`config.mk`:
```
export PLATFORM = ihp-sg13g2
export DESIGN_NAME = captura_pin
export DESIGN_NICKNAME = d
export VERILOG_FILES = /design/src/rtl/pin_pkg.sv /design/src/rtl/contador_inactividad.sv /design/src/rtl/captura_pin.sv
export SDC_FILE = /design/constraint.sdc
export NUM_CORES = 1
export LEC_CHECK = 0
export BUFFER_PORTS_ARGS = -buffer_cell sg13g2_buf_4
export CORE_MARGIN = 35
export CORE_UTILIZATION = 45
export DETAILED_ROUTE_END_ITERATION = 8
export PLACE_DENSITY = 0.71
export REMOVE_ABC_BUFFERS = 1
export SLEW_MARGIN = 15
export SYNTH_ARGS = -nofsm -noshare
export SYNTH_HDL_FRONTEND = slang
export SYNTH_SLANG_ARGS = --single-unit
```
`constraint.sdc`:
```
create_clock -name Clk -period 1.7 [get_ports Clk]
set_input_delay 0.34 -clock Clk [delete_from_list [all_inputs] [get_ports Clk]]
set_output_delay 0.34 -clock Clk [all_outputs]
set_load 0.02 [all_outputs]
```
`src/rtl/pin_pkg.sv`:
```
// Shared definitions for the keypad PIN front-end and its neighbours:
// key codes, state encoding and the idle code driven on the PIN bus.
package pin_pkg;

  // Control key codes on Tecla
  localparam logic [3:0] TECLA_BORRAR  = 4'hA;
  localparam logic [3:0] TECLA_LIMPIAR = 4'hB;
  localparam logic [3:0] TECLA_ENTER   = 4'hE;

  // Idle code the gate controller expects when no PIN is being delivered
  localparam logic [7:0] PIN_ESPERA = 8'h00;

  typedef enum logic [1:0] {
    ESPERA   = 2'd0,
    CAPTURA  = 2'd1,
    COMPLETO = 2'd2,
    ENTREGA  = 2'd3
  } estado_t;

  // Decimal digit keys are 0..9
  function automatic logic es_digito(input logic [3:0] tecla);
    return (tecla <= 4'd9);
  endfunction

  // Capture state implied by a buffered digit count
  function automatic estado_t estado_por_cuenta(input int cuenta, input int n_digitos);
    if (cuenta <= 0)
      return ESPERA;
    else if (cuenta >= n_digitos)
      return COMPLETO;
    else
      return CAPTURA;
  endfunction

endpackage

```
`src/rtl/contador_inactividad.sv`:
```
// Idle-cycle counter. Counts while enabled, saturates at TIMEOUT and
// flags expiry on the cycle whose edge makes the count reach TIMEOUT.
module contador_inactividad #(
  parameter int TIMEOUT = 50
) (
  input  logic Clk,
  input  logic Reset,
  input  logic habilitar,
  input  logic limpiar,
  output logic expirado
);

  localparam int CW = $clog2(TIMEOUT + 1);

  logic [CW-1:0] cuenta_reg;

  // Count enabled idle cycles; clear has priority, hold once TIMEOUT is reached
  always_ff @(posedge Clk or negedge Reset) begin
    if (!Reset)
      cuenta_reg <= '0;
    else if (limpiar)
      cuenta_reg <= '0;
    else if (habilitar && (cuenta_reg != CW'(TIMEOUT)))
      cuenta_reg <= cuenta_reg + 1'b1;
  end

  // Expiry is seen one cycle early so the owner acts on the reaching edge
  assign expirado = habilitar && (cuenta_reg >= CW'(TIMEOUT - 1));

endmodule

```
`src/rtl/captura_pin.sv`:
```
// Keypad front-end: assembles BCD digits into a PIN, delivers it with a
// qualifying strobe on enter, handles backspace, clear and idle timeout.
module captura_pin
  import pin_pkg::*;
#(
  parameter int                       N_DIGITOS  = 2,
  parameter int                       TIMEOUT    = 50,
  parameter int                       T_PULSO    = 1,
  parameter logic [4*N_DIGITOS-1:0]   PIN_ESPERA = pin_pkg::PIN_ESPERA
) (
  input  logic                           Clk,
  input  logic                           Reset,
  input  logic [3:0]                     Tecla,
  input  logic                           Tecla_valida,
  output logic [4*N_DIGITOS-1:0]         Pin,
  output logic                           Pin_listo,
  output logic [$clog2(N_DIGITOS+1)-1:0] Digitos,
  output logic                           Error_entrada
);

  localparam int W  = 4 * N_DIGITOS;
  localparam int CW = $clog2(N_DIGITOS + 1);
  localparam int PW = (T_PULSO > 1) ? $clog2(T_PULSO) : 1;

  estado_t         estado_reg, estado_next;
  logic [W-1:0]    buffer_reg, buffer_next;
  logic [CW-1:0]   digitos_reg, digitos_next;
  logic [W-1:0]    pin_reg, pin_next;
  logic            listo_reg, listo_next;
  logic            error_reg, error_next;
  logic [PW-1:0]   pulso_reg, pulso_next;

  logic [W-1:0]    buffer_ins;
  logic [W-1:0]    buffer_del;
  logic            es_dig, es_borrar, es_limpiar, es_enter;
  logic            acepta;
  logic            expirado;
  logic            habilitar_cnt, limpiar_cnt;

  // Per-digit lanes: shift a new digit in at the bottom, or drop the last one
  genvar gi;
  for (gi = 0; gi < N_DIGITOS; gi++) begin : g_digito
    if (gi == 0) begin : g_lsd
      assign buffer_ins[3:0] = Tecla;
    end else begin : g_ins
      assign buffer_ins[gi*4 +: 4] = buffer_reg[(gi-1)*4 +: 4];
    end
    if (gi == N_DIGITOS - 1) begin : g_msd
      assign buffer_del[gi*4 +: 4] = 4'h0;
    end else begin : g_del
      assign buffer_del[gi*4 +: 4] = buffer_reg[(gi+1)*4 +: 4];
    end
  end

  assign es_dig     = es_digito(Tecla);
  assign es_borrar  = (Tecla == TECLA_BORRAR);
  assign es_limpiar = (Tecla == TECLA_LIMPIAR);
  assign es_enter   = (Tecla == TECLA_ENTER);

  // A key is accepted only when it has an effect; reserved codes never are
  assign acepta = Tecla_valida && (estado_reg != ENTREGA) &&
                  ((es_dig && (estado_reg != COMPLETO)) ||
                   (es_borrar && (estado_reg != ESPERA)) ||
                   es_limpiar || es_enter);

  assign habilitar_cnt = (estado_reg == CAPTURA) || (estado_reg == COMPLETO);
  assign limpiar_cnt   = acepta || (estado_next == ESPERA) || (estado_next == ENTREGA);

  contador_inactividad #(
    .TIMEOUT (TIMEOUT)
  ) u_inactividad (
    .Clk       (Clk),
    .Reset     (Reset),
    .habilitar (habilitar_cnt),
    .limpiar   (limpiar_cnt),
    .expirado  (expirado)
  );

  // Next-state and next-output decode; an accepted key beats a timeout
  always_comb begin
    estado_next  = estado_reg;
    buffer_next  = buffer_reg;
    digitos_next = digitos_reg;
    pin_next     = pin_reg;
    listo_next   = listo_reg;
    error_next   = 1'b0;
    pulso_next   = pulso_reg;

    if (estado_reg == ENTREGA) begin
      if (pulso_reg == '0) begin
        estado_next = ESPERA;
        pin_next    = PIN_ESPERA;
        listo_next  = 1'b0;
      end else begin
        pulso_next = pulso_reg - 1'b1;
      end
    end else if (acepta) begin
      if (es_dig) begin
        buffer_next  = buffer_ins;
        digitos_next = digitos_reg + 1'b1;
        estado_next  = estado_por_cuenta(int'(digitos_reg) + 1, N_DIGITOS);
      end else if (es_borrar) begin
        buffer_next  = buffer_del;
        digitos_next = digitos_reg - 1'b1;
        estado_next  = estado_por_cuenta(int'(digitos_reg) - 1, N_DIGITOS);
      end else if (es_limpiar) begin
        buffer_next  = '0;
        digitos_next = '0;
        estado_next  = ESPERA;
      end else begin
        buffer_next  = '0;
        digitos_next = '0;
        if (estado_reg == COMPLETO) begin
          estado_next = ENTREGA;
          pin_next    = buffer_reg;
          listo_next  = 1'b1;
          pulso_next  = PW'(T_PULSO - 1);
        end else begin
          estado_next = ESPERA;
          error_next  = 1'b1;
        end
      end
    end else if (expirado) begin
      buffer_next  = '0;
      digitos_next = '0;
      estado_next  = ESPERA;
      error_next   = 1'b1;
    end
  end

  // State and registered outputs
  always_ff @(posedge Clk or negedge Reset) begin
    if (!Reset) begin
      estado_reg  <= ESPERA;
      buffer_reg  <= '0;
      digitos_reg <= '0;
      pin_reg     <= PIN_ESPERA;
      listo_reg   <= 1'b0;
      error_reg   <= 1'b0;
      pulso_reg   <= '0;
    end else begin
      estado_reg  <= estado_next;
      buffer_reg  <= buffer_next;
      digitos_reg <= digitos_next;
      pin_reg     <= pin_next;
      listo_reg   <= listo_next;
      error_reg   <= error_next;
      pulso_reg   <= pulso_next;
    end
  end

  assign Pin           = pin_reg;
  assign Pin_listo     = listo_reg;
  assign Digitos       = digitos_reg;
  assign Error_entrada = error_reg;

endmodule
```
=== Word-level counts from Yosys, hierarchy flattened ===
Index checks and enable logic that the tools add are counted.

* Output and inout port bits: 12
* Logic and storage cells: 106
* Flip-flop bits (word level): 29

* $lt $le $gt $ge: 6
* Reduce and logical (&&, ||, !) cells: 21
* Mux-type cells: 50
* $add $sub $neg: 6
* Bitwise operators: 1
* Equal/unequal tests: 14

{| class="wikitable"
|+ Operator list
! cell !! number
|-
| $mux W8 || 10
|-
| $mux W2 || 16
|-
| $mux W1 || 21
|-
| $eq A4 B4 Y1 const B || 3
|-
| $mux W6 || 2
|-
| $reduce_bool A2 Y1 || 5
|-
| $add A6 B1 Y6 const B || 1
|-
| $eq A2 B2 Y1 const B || 3
|-
| $ge A6 B6 Y1 const B || 1
|-
| $le A3 B1 Y1 const B || 2
|-
| $logic_and A1 B1 Y1 || 6
|-
| $logic_or A1 B1 Y1 || 6
|-
| $ne A2 B1 Y1 const B || 3
|-
| $ne A2 B2 Y1 const B || 3
|-
| $ne A6 B6 Y1 const B || 1
|-
| $reduce_and A6 Y1 || 1
|-
| $reduce_and A5 Y1 || 1
|-
| $le A4 B4 Y1 const B || 1
|-
| $mux W4 || 1
|-
| $add A2 B1 Y3 const B || 1
|-
| $ge A3 B2 Y1 const B || 1
|-
| $ge A3 B3 Y1 const B || 1
|-
| $sub A2 B1 Y3 const B || 1
|-
| $add A2 B1 Y2 const B || 1
|-
| other kinds (6) || 6
|}

=== Depth between registers and ports, before layout ===
Gate-level depths: netlist (run 1).

* Word-level depth: 12
* Gate-level depth with buffers: 7

=== By module ===
Synthesis (run 1) repeated with hierarchy kept, for this count alone.

* Cells, all modules: 171
* Area total of the unflattened synthesis: 2803.2 µm²

{| class="wikitable"
|+ By module, submodules not included
! module !! sequential area each (µm²) !! area each (µm²) !! times used !! cells each
|-
| captura_pin || 1077.8 || 2271.6 || 1 || 141
|-
| contador_inactividad || 293.9 || 531.6 || 1 || 30
|}

=== Least setup slack after synthesis (run 1) ===
No wires, ideal clock.

* Kind: input to register
* From: input Tecla[1]
* To: register pin_reg[5] (netlist: Pin[5])
* Arrival time: 1191 ps
* Data required time: 1581 ps
* Setup slack: 390 ps
* Buffers on the path: 1
* Library setup time: 119 ps
* Cell stages on the path: 6
* Cell sequence: nor2b_1 nor2_1 nor4_2 buf_8 mux2_1 a21o_1

* Longest elaborated chain between the ends: 8
* Elaborated cells between the ends (all ways): 15

{| class="wikitable"
|+ Ends and longest elaborated chain
! element !! RTL line !! source
|-
| from (decl) || captura_pin.sv:13 || <nowiki>input logic [3:0] Tecla,</nowiki>
|-
| $le A4 B4 Y1 / $eq A4 B4 Y1 (equally long branches) || pin_pkg.sv:22, captura_pin.sv:56 ||
|-
| $logic_and A1 B1 Y1, on equally long branches || captura_pin.sv:62, captura_pin.sv:63 ||
|-
| $logic_or A1 B1 Y1 || captura_pin.sv:62 || <nowiki>((es_dig && (estado_reg != COMPLETO)) ||</nowiki>
|-
| $logic_or A1 B1 Y1 || captura_pin.sv:63 || <nowiki>(es_borrar && (estado_reg != ESPERA)) ||</nowiki>
|-
| $logic_or A1 B1 Y1 || captura_pin.sv:64 || <nowiki>es_limpiar || es_enter);</nowiki>
|-
| $logic_and A1 B1 Y1 || captura_pin.sv:61 || <nowiki>assign acepta = Tecla_valida && (estado_reg != ENTREGA) &&</nowiki>
|-
| $reduce_bool A2 Y1 (no line) || -- ||
|-
| $reduce_and A6 Y1 (no line) * || -- ||
|-
| to (signal assigned) || captura_pin.sv:145 || <nowiki>pin_reg <= pin_next;</nowiki>
|-
| to (decl) || captura_pin.sv:28 || <nowiki>logic [W-1:0] pin_reg, pin_next;</nowiki>
|}

Mark *: on every way between the ends. The rest lies on a longest branch, timed or not.
A chain may end at the register's enable or synchronous reset.

=== Worst setup path after layout (run 1) ===
* From: register estado_reg[0]
* To: register pin_reg[0] (netlist: Pin[0])

* Longest elaborated chain between the ends: 8
* Elaborated cells between the ends (all ways): 20

{| class="wikitable"
|+ Ends and longest elaborated chain
! element !! RTL line !! source
|-
| from (decl) || captura_pin.sv:25 || <nowiki>estado_t estado_reg, estado_next;</nowiki>
|-
| from (signal assigned) || captura_pin.sv:142 || <nowiki>estado_reg <= estado_next;</nowiki>
|-
| $ne A2 B2 Y1 / $reduce_bool A2 Y1 (equally long branches) || captura_pin.sv:62, captura_pin.sv:63 ||
|-
| $logic_and A1 B1 Y1, on equally long branches || captura_pin.sv:62, captura_pin.sv:63 ||
|-
| $logic_or A1 B1 Y1 || captura_pin.sv:62 ||
|-
| $logic_or A1 B1 Y1 || captura_pin.sv:63 ||
|-
| $logic_or A1 B1 Y1 || captura_pin.sv:64 ||
|-
| $logic_and A1 B1 Y1 || captura_pin.sv:61 ||
|-
| $reduce_bool A2 Y1 (no line) || -- ||
|-
| $reduce_and A6 Y1 (no line) || -- ||
|}

Parallel ways exist; a longest one is shown, timed or not.

==> results.md, run 1 <==
* Status: finished, final reports clean
* Hold Buf Count CTS at 0
* Vias per cell at 6.21
* Placer Congestion at 0.506
* Clock transition at path regs at 50 ps
* Largest net degree at the start of global routing at 9
* Cell taking the most area after synthesis: dfrbpq_1
* Area delta synth->final at 12.7%
* Die ar. at 0.0217 mm²
* Top post-synthesis cells by area: dfrbpq_1, o21ai_1, nand2_1
* Starting DRT DRC Count at 69
* Initial antenna violation count at 0
* Worst reg2reg path endpoint: Pin[0]$_DFFE_PN0P_
* Complex-gate fraction of the synthesized area at 12.3%
* Metal4 Routed Length at 90 µm
* Sw Share at 26.4%
* Switching pwr at 589 µW
* Comb power frac at 29.9%
* Hold Startpoint: buffer_reg[2]$_DFFE_PN0P_
* Hold Path Sink: buffer_reg[2]$_DFFE_PN0P_
* Flop2flop setup slack at 340 ps
* Kind of critical path: reg -> reg
* Synth Cell Area at 0.00269 mm²
* Warnings from Yosys at 1
* Die height at 147 µm
* Worst path max stage delay at 320 ps
* Final period utilization at 79.8%
* RSZ-0062 raised after global routing: false
* FF-to-FF path depth at 6
* Die X at 147 µm
* Gr usage total at 3.06%
* Finish-stage setup viols at 0
* WP data arrival at 1430 ps
* Post-route ant nets at 0
* Fraction of synthesized cell area in xor and xnor cells at 3.77%
* Post-synthesis mux area share at 2.90%
* Setup bufs post-CTS at 0
* Slew Viols, Final at 0
* Fraction of the yosys area taken by sequential cells at 50.9%
* Top cell by count, worst path: nand2b_1
* Worst r2r src: estado_reg[0]$_DFF_PN0_
* Port bufs at 18
* Final setup margin at 344 ps
* CP Launch Type: flop
* Mean Syn Cell Area at 16.4 µm²
* Synth top area share at 50.9%
* Simple-Gate Fraction of Synth Area at 26.3%
* Worst hold path class: reg -> reg
* Clock skew at 3.66 ps
* Setup TNS at 0 ps
* Metal3 wire length at 2240 µm
* Mean routed wirelength per cell at 24.8 µm
* Post-synthesis cell count at 164
* Worst EP required at 1770 ps
* Pwr dens at 734 mW/mm²
* Vias in the first global route at 1,241
* Htree depth at 2
* Max-fanout violation count at 0
* Core area at 0.00555 mm²
* Global-route wire length before repair at 7570 µm
* IO Count at 19
* TritonCTS Buffers at 5
* Distinct cell type count after synthesis at 29
* Tapcell count at 0
* Wl on Metal2 at 2400 µm
* Largest family of logic cells by synthesized area: simple AND/OR/NAND/NOR gates
* Clock power share at 10.5%
* CTS tree: built
* Critical Path Start: estado_reg[0]$_DFF_PN0_
* Hold slack at 315 ps
* Starting Density at 48.5%
* Peak supply drop at 4.59 mV
* Worst rel slew slack at 86.8%
* Worst skew pair latency at 190 ps
* Pleak at 169 nW
* CP Max Fanout at 8
* CTS resizes at 0
* Seq cells post-synth at 28
* Post-DP HPWL at 3800 µm
* Grt total ovfl at 0
* DR DRC count at 0
* Via Count at 1,186
* Routed wire length at 4730 µm
* Worst setup EP type: flop
* Internal cell power at 1.64 mW
* WHS Path Cells at 2
* CTS Sinks at 28
* Max Cap Violations at 0
* Crit path max-delay cell type: nor4_2
* Crit path cell chain: nand2b_1 -> o21ai_1 -> nor4_2 -> buf_1 -> nand2b_1 -> a21oi_1
* CTS root buffer: buf_4
* First-pass iteration count of the detailed router at 4
* Top Metal Used: Metal4
* Fin crit period at 1360 ps
* Util after Layout at 54.7%
* Fmax at 0.738 GHz
* Final-report hold violation count at 0
* N_diodes at 0
* Site row count at 19
* Buf/Inv on CP at 1
* Flop pwr share at 59.6%
* # nets final at 200
* Pre-CTS setup slack at 208 ps
* Bufs on Longest Clock Path at 2
* Ratio of cells with drive above 1 in the final layout at 15.7%
* Worst slew pin tran at 332 ps
* Kind of cell adding the most delay to the critical path: simple AND/OR/NAND/NOR gates
## logic make-up (layout without fill, tap and decap cells)
family | count (synthesis) | after routing
AOI/OAI and AO/OA | 34 | 34
xor gates and xnor gates | 7 | 7
buffers and inverters | 13 | 40
DFF | 28 | 28
muxes | 4 | 4
and+or+nand+nor | 78 | 78
## worst reg2reg max path, delay by kind of cell, from the launching register on
family	cells	stage delay, ps
AND/OR/NAND/NOR	3	550
buffers and inverters	1	220
AO/OA/AOI/OAI	2	200
flip-flops	1	260
## worst max path at each step
| stage | slack, ps | depth (start not counted) | endpoint |
|---|---|---|---|
| global route | 220 | 6 | Pin[0]$_DFFE_PN0P_ |
| finish | 340 | 6 | Pin[0]$_DFFE_PN0P_ |
| global placement | 250 | 7 | Pin[2]$_DFFE_PN0P_ |
| CTS | 350 | 6 | Pin[0]$_DFFE_PN0P_ |
| floorplan | -130 | 5 | Digitos[0]$_DFFE_PN0P_ |
| detailed placement | 210 | 7 | Pin[0]$_DFFE_PN0P_ |
## power by group through the flow
stage / Clock, mW / Combinational (mW) / Sequential, mW
after floorplan: 0 / 0.362 / 1.36
after global placement: 0 / 0.661 / 1.34
after detailed placement: 0 / 0.673 / 1.34
after CTS: 0.243 / 0.676 / 1.33
after global routing: 0.269 / 0.740 / 1.35
final: 0.234 / 0.666 / 1.33
## stage by stage
stage	power, mW	area [µm²]	cells
floorplan	1.73	2620	157
global placement	2.00	2960	186
detailed placement	2.02	2960	186
CTS	2.25	3040	191
global route	2.36	3040	191
finish	2.23	3040	191
## Yosys cell counts (all sizes together)
cell type,n
dfrbpq,28
nand2,21
o21ai,18
nor2,14
nand2b,11
a21oi,10
buf,7
nand3,7
nor2b,7
inv,6
nand3b,6
xnor2,5
a21o,4
mux2,4
nor4,4
and2,2
nor3,2
or2,2
xor2,2
a221oi,1
a22oi,1
nand4,1
or3,1
## cell usage in the layout (no fill, tap or decap), types with 2 or more instances in the layout
cell	synthesis	final
nor4_2	2	2
xnor2_1	5	5
o21ai_1	18	18
nand3_1	7	7
a21oi_1	10	10
dfrbpq_1	28	28
nor2b_1	7	7
and2_1	2	2
nand2b_1	11	11
buf_4	0	23
nand3b_1	6	6
mux2_2	3	3
nand2_1	21	21
inv_1	6	6
nor2_1	14	14
a21o_1	4	4
nor4_1	2	2
buf_1	4	11
xor2_1	2	2
## routing by layer
layer / vias up / GRT usage [%]
Metal5: - / 0
Metal1: 632 / -
Metal2: 537 / 7.08
Metal4: 0 / 0
Metal3: 17 / 5.31
## final cells by class
cell class | count | area (µm²)
Inverter | 6 | 32.7
Sequential cell | 28 | 1370
Timing Repair Buffer | 29 | 341
Clock buffer | 5 | 72.6
Multi-Input combinational cell | 123 | 1220
Fill cell | 325 | 2510
Note: power is estimated with default switching activity, not from simulation.
==> run 2: changes to the inputs <==
Settings changed: PLACE_DENSITY 0.71 to 0.73.
Clock period 1.7 ns to 1.2 ns, I/O delays scaled along.
==> run 2 against run 1 <==
  * Highest routed layer unchanged
  * Clock skew decreased by 1.9 ps
  * Sequential share of layout area decreased by 3.0 points
  * Sequential power increased by 38%
  * Combinational power increased by 61%
  * Design area increased by 7.0%
  * Setup slack got worse by 260 ps
  * First-iteration DRC count decreased by 22%
  * Critical path depth unchanged
  * Sequential cell count unchanged
==> results.md, run 2 (synthesized netlist as in run 1, its figures left out) <==
* Status: finished, final reports clean
* Final period utilization at 93.4% (+14 points)
* IO Count at 19 (unchanged)
* Worst hold path class: in -> async
* CP Launch Type: flop
* DR DRC count at 0 (unchanged)
* Final setup margin at 79.3 ps (-265 ps)
* CTS Sinks at 28 (unchanged)
* Clock skew at 1.81 ps (-1.85 ps)
* Global-route wire length before repair at 7650 µm (+1.1%)
* Finish-stage setup viols at 0 (unchanged)
* Via Count at 1,264 (+6.6%)
* Gr usage total at 3.02% (-0.032 points)
* First-pass iteration count of the detailed router at 4 (unchanged)
* Slew Viols, Final at 0 (unchanged)
* Max-fanout violation count at 0 (unchanged)
* TritonCTS Buffers at 5 (unchanged)
* # fillers at 300 (-7.7%)
* Worst skew pair latency at 190 ps (about the same)
* Util after Layout at 58.5% (+3.8 points)
* Area delta synth->final at 20.6%
* Post-route ant nets at 0 (unchanged)
* Final instance area at 0.00325 mm² (+7.0%)
* Pwr dens at 1000 mW/mm² (+36%)
* Hold Buf Count CTS at 0 (unchanged)
* Mean routed wirelength per cell at 22.9 µm (-7.6%)
* Commonest non-fill, non-tap cells in the layout: dfrbpq_1, buf_1, buf_4
* Placed cells at 208 (+12%)
* Die height at 147 µm (unchanged)
* Ratio of cells with drive above 1 in the final layout at 17.8% (+2.1 points)
* Clock transition at path regs at 50 ps (about the same)
* Vias per cell at 5.93 (-4.4%)
* Placer Congestion at 0.495 (-2.1%)
* Worst slew pin tran at 246 ps (-86.1 ps)
* Dpl cell area at 0.00317 mm² (+6.8%)
* Worst EP required at 1280 ps (-490 ps)
* CP Max Fanout at 6 (-2)
* Pleak at 160 nW (-5.0%)
* Tapcell count at 0 (unchanged)
* Grt total ovfl at 0 (unchanged)
* RSZ-0062 raised after global routing: false
* Vias in the first global route at 1,289 (+3.9%)
* CTS tree: built
* Core area at 0.00555 mm² (unchanged)
* Post-DP HPWL at 4000 µm (+5.3%)
* Kind of critical path: reg -> reg
* Commonest non-fill, non-tap cell in the layout: dfrbpq_1
* Final-report hold violation count at 0 (unchanged)
* Pre-CTS setup slack at -65.5 ps (-273 ps)
* Worst rel slew slack at 90.2% (+3.4 points)
* CTS root buffer: buf_4
* Site row count at 19 (unchanged)
* Die ar. at 0.0217 mm² (unchanged)
* Final cell count without fillers at 213 (+12%)
* Htree depth at 2 (unchanged)
* WP data arrival at 1200 ps (-230 ps)
* Worst setup EP type: flop
* Bufs on Longest Clock Path at 2 (unchanged)
* Die X at 147 µm (unchanged)
* N_diodes at 0 (unchanged)
* Fmax at 0.892 GHz (+21%)
* Setup TNS at 0 ps (unchanged)
* Starting DRT DRC Count at 54 (-22%)
* Setup bufs post-CTS at 0 (unchanged)
* Starting Density at 48.5% (unchanged)
* Fin crit period at 1120 ps (-235 ps)
* Peak supply drop at 7.21 mV (+57%)
* # nets final at 222 (+11%)
* Routed wire length at 4880 µm (+3.1%)
* Port bufs at 18 (unchanged)
* Initial antenna violation count at 0 (unchanged)
* Max Cap Violations at 0 (unchanged)
* Largest net degree at the start of global routing at 9 (unchanged)
run 2: changes by cell type in the layout (fill, tap and decap cells not counted), sizes merged:
cell  previous run  this run
buf             34        56
run 2: layout make-up:
type | instances | area, µm² | area share [%]
clock buffer | 5 | 72.6 | 2.23
multi-input combinational | 123 | 1230 | 37.9
timing repair buffer | 51 | 543 | 16.7
sequential | 28 | 1370 | 42.2
inverter | 6 | 32.7 | 1.01
run 2: through the flow:
step	power (mW)	hold slack, ps
after floorplan	2.45	276
after global placement	2.90	294
after detailed placement	2.95	301
after CTS	3.28	242
after global routing	3.42	236
final	3.25	248
run 2: critical path: stages (launching register included):
cell	delay, ps
dfrbpq_1	180
nand2b_1	90
o21ai_1	130
nor4_2	180
buf_8	130
mux2_2	170
a21o_1	120
run 2: path summary, 6_finish.rpt:
path	from	endpoint	slack (ps)	cells past startpoint
worst max-delay path	estado_reg[0]$_DFF_PN0_	Pin[4]$_DFFE_PN0P_	80	6
worst min-delay path	Reset	buffer_reg[7]$_DFFE_PN0P_	250	1
worst max register to register	estado_reg[0]$_DFF_PN0_	Pin[4]$_DFFE_PN0P_	80	6
worst min register to register	Pin[0]$_DFFE_PN0P_	Pin[0]$_DFFE_PN0P_	310	2
max in group asynchronous	Reset	Pin_listo$_DFFE_PN0P_	640	2
min in group Clk	Pin[0]$_DFFE_PN0P_	Pin[0]$_DFFE_PN0P_	310	2
run 2: what timing repair did:
item	4_1_cts	5_1_grt
endpoints found under the hold margin	0	0
setup endpoints to repair	0	4
gates resized for setup	0	1
run 2: where the power goes:
| group | internal, mW | total, mW | switching, mW |
|---|---|---|---|
| registers | 1.68 | 1.84 | 0.163 |
| clock network | 0.154 | 0.333 | 0.179 |
| logic | 0.552 | 1.07 | 0.521 |
run 2: layer usage:
layer   vias to the layer above  routed length (µm)  global-route usage (%)
Metal1                      678                   -                       -
Metal5                        -                   0                       0
Metal4                        0                  59                       0
Metal3                       18                2230                    5.28
Metal2                      568                2580                    6.98
==> run 3: changes to the inputs <==
Settings changed: ABC_AREA set to 1, PLACE_DENSITY 0.73 to 0.74.
==> run 3 against run 2 <==
  * Sequential power is 5% lower
  * Via count is 7.4% lower
  * Die area is 3.4% lower
  * Final cell count is 7.5% lower
  * Hold slack worse by 20 ps
  * Sequential share of layout area is 4.6 points higher
  * Combinational power is 25% lower
  * Largest power group unchanged
  * First-iteration DRC count is 3.7% higher
  * Critical path type unchanged
  * Routed wire length is 4.9% lower
==> results.md, run 3 <==
* Seq cells post-synth at 28 (unchanged)
* Comb power frac at 27.7% (-5.3 points)
* Most frequent cell after synthesis: inv_1
* WP data arrival at 1180 ps (-20 ps)
* Crit path cell chain: nor2_2 -> nand2_2 -> nand2_2 -> nand2_2 -> nand3_1 -> buf_2 -> nand2_2 -> buf_8 -> o21ai_1
* DR DRC count at 0 (unchanged)
* Pwr dens at 981 mW/mm² (-1.9%)
* Setup TNS at 0 ps (unchanged)
* Finish-stage setup viols at 0 (unchanged)
* Final-report hold violation count at 0 (unchanged)
* Fmax at 0.896 GHz (+0.47%)
* Post-synth top cells: inv_1, nand2_1, dfrbpq_1
* Util after Layout at 55.0% (-3.5 points)
* IO Count at 19 (unchanged)
* Crit path max-delay cell type: dfrbpq_2
* Clock power share at 11.9% (+1.7 points)
* CTS Sinks at 28 (unchanged)
* Top cell by count, worst path: nand2_2
* Post-route ant nets at 0 (unchanged)
* Commonest non-fill, non-tap cells in the layout: inv_1, nand2_1, dfrbpq_1
* Switching pwr at 757 µW (-12%)
* Worst rel slew slack at 90.9% (+0.66 points)
* Total power at 2.89 mW (-11%)
* Setup bufs post-CTS at 0 (unchanged)
* Cell taking the most area after synthesis: dfrbpq_1
* Synth Cell Area at 0.00252 mm² (-6.5%)
* Die height at 145 µm (-1.7%)
* CP Max Fanout at 6 (unchanged)
* Placed cells at 192 (-7.7%)
* Mean Syn Cell Area at 15.4 µm² (-6.5%)
* Routed wire length at 4640 µm (-4.9%)
* Via Count at 1,171 (-7.4%)
* CTS tree: built
* Worst slew pin tran at 229 ps (-16.6 ps)
* Tapcell count at 0 (unchanged)
* Warnings from Yosys at 1 (unchanged)
* Fin crit period at 1120 ps (-5.24 ps)
* Core area at 0.00534 mm² (-3.7%)
* Global-route wire length before repair at 7290 µm (-4.8%)
* Starting Density at 47.2% (-1.4 points)
* Worst setup EP type: flop
* CTS resizes at 0 (unchanged)
* Synth Flop Type: dfrbpq_1
* Hold Startpoint: Tecla[1]
* Fraction of the yosys area taken by sequential cells at 54.4% (+3.5 points)
* Peak supply drop at 5.02 mV (-30%)
* Site row count at 19 (unchanged)
* Final instance area at 0.00294 mm² (-9.5%)
* Bufs on Longest Clock Path at 2 (unchanged)
* Buf/Inv on CP at 2 (+1)
* Htree depth at 2 (unchanged)
* Die ar. at 0.0210 mm² (-3.4%)
* Placer Congestion at 0.503 (+1.5%)
* Synth top area share at 54.4% (+3.5 points)
* Worst EP required at 1270 ps (about the same)
* CP Launch Type: flop
* Initial antenna violation count at 0 (unchanged)
* Worst hold path class: in -> reg
* Status: finished, final reports clean
* Port bufs at 18 (unchanged)
* Commonest non-fill, non-tap cell in the layout: inv_1
* Final setup margin at 84.5 ps (+5.24 ps)
* Gr usage total at 3.03% (about the same)
* Clock transition at path regs at 50 ps (about the same)
* Critical Path Start: estado_reg[1]$_DFF_PN0_
* Area delta synth->final at 16.7%
* Hold slack at 227 ps (-20.2 ps)
* Grt total ovfl at 0 (unchanged)
* CTS root buffer: buf_4
* Slew Viols, Final at 0 (unchanged)
* Internal cell power at 2.13 mW (-11%)
* # nets final at 206 (-7.2%)
* N_diodes at 0 (unchanged)
* Max Cap Violations at 0 (unchanged)
* Flop pwr share at 60.4% (+3.7 points)
* Ratio of cells with drive above 1 in the final layout at 20.3% (+2.5 points)
* Pre-CTS setup slack at -44.9 ps (+20.6 ps)
* First-pass iteration count of the detailed router at 4 (unchanged)
* Vias per cell at 5.94 (+0.17%)
* Starting DRT DRC Count at 56 (+3.7%)
* Pleak at 166 nW (+3.6%)
* Post-DP HPWL at 3780 µm (-5.4%)
* Dpl cell area at 0.00284 mm² (-10%)
* Top post-synthesis cells by area: dfrbpq_1, nand2_1, o21ai_1
* Worst skew pair latency at 200 ps (about the same)
* Largest net degree at the start of global routing at 8 (-1)
* Die X at 145 µm (-1.7%)
* Final cell count without fillers at 197 (-7.5%)
* Sw Share at 26.2% (-0.30 points)
* Distinct cell type count after synthesis at 22 (-24%)
* Clock skew at 3.77 ps (+1.96 ps)
* Kind of critical path: reg -> reg
* Hold Buf Count CTS at 0 (unchanged)
* Post-synthesis cell count at 164 (unchanged)
* Worst r2r src: estado_reg[1]$_DFF_PN0_
* Vias in the first global route at 1,169 (-9.3%)
* Mean routed wirelength per cell at 23.5 µm (+2.8%)
* Final period utilization at 93.0% (-0.44 points)
* Max-fanout violation count at 0 (unchanged)
* Worst path max stage delay at 220 ps (+40 ps)
* TritonCTS Buffers at 5 (unchanged)
* Kind of cell adding the most delay to the critical path: simple AND/OR/NAND/NOR gates
-- run 3: cell count changes after synthesis, sizes merged, moves of 3 or more --
cell,change
inv,+26
nand2,+14
nand2b,-8
buf,-6
nand3b,-5
a21oi,-4
nor4,-4
a21o,-3
a22oi,+3
nor2b,-3
-- run 3: path summary, 6_finish.rpt --
path	endpoint	slack [ps]	cells after the start
max reg2reg	buffer_reg[6]$_DFFE_PN0P_	80	9
min	buffer_reg[1]$_DFFE_PN0P_	230	3
max	buffer_reg[6]$_DFFE_PN0P_	80	9
min in group asynchronous	estado_reg[0]$_DFF_PN0_	250	1
min reg2reg	Pin[4]$_DFFE_PN0P_	300	2
max in group asynchronous	Pin[2]$_DFFE_PN0P_	660	2
-- run 3: per-layer routing --
metal / up-vias / routed length [µm] / track usage, %
Metal5: - / 2 / 0
Metal4: 2 / 45 / 0
Metal3: 19 / 2040 / 4.79
Metal2: 539 / 2550 / 7.62
Metal1: 611 / - / -
-- run 3: final cells by class --
| cell class | count | area (µm²) |
|---|---|---|
| fillers | 302 | 2400 |
| flip-flops and latches | 28 | 1380 |
| multi-input cells | 103 | 956 |
| repair buffers | 29 | 359 |
| inverters | 32 | 178 |
| clock buffers | 5 | 72.6 |
-- run 3: worst reg2reg max path, stage by stage (launching register included) --
cell	delay, ps
dfrbpq_2	220
nor2_2	100
nand2_2	60
nand2_2	40
nand2_2	60
nand3_1	80
buf_2	140
nand2_2	100
buf_8	110
o21ai_1	90
-- run 3: cells by family (layout without fill, tap and decap cells) --
logic type,count (synthesis),in the layout,share of synthesized area (%)
and+or+nand+nor,67,67,22.3
muxes,3,3,2.16
buffers and inverters,33,66,7.92
DFF,28,28,54.4
xor gates and xnor gates,3,3,1.73
AOI/OAI and AO/OA,30,30,11.4
-- run 3: power groups by stage --
stage | combinational (mW) | sequential, mW | clock, mW
2_1_floorplan | 0.387 | 1.80 | 0
3_3_place_gp | 0.767 | 1.75 | 0
3_5_place_dp | 0.784 | 1.76 | 0
4_1_cts | 0.789 | 1.74 | 0.354
5_1_grt | 0.882 | 1.76 | 0.381
6_report | 0.800 | 1.74 | 0.343
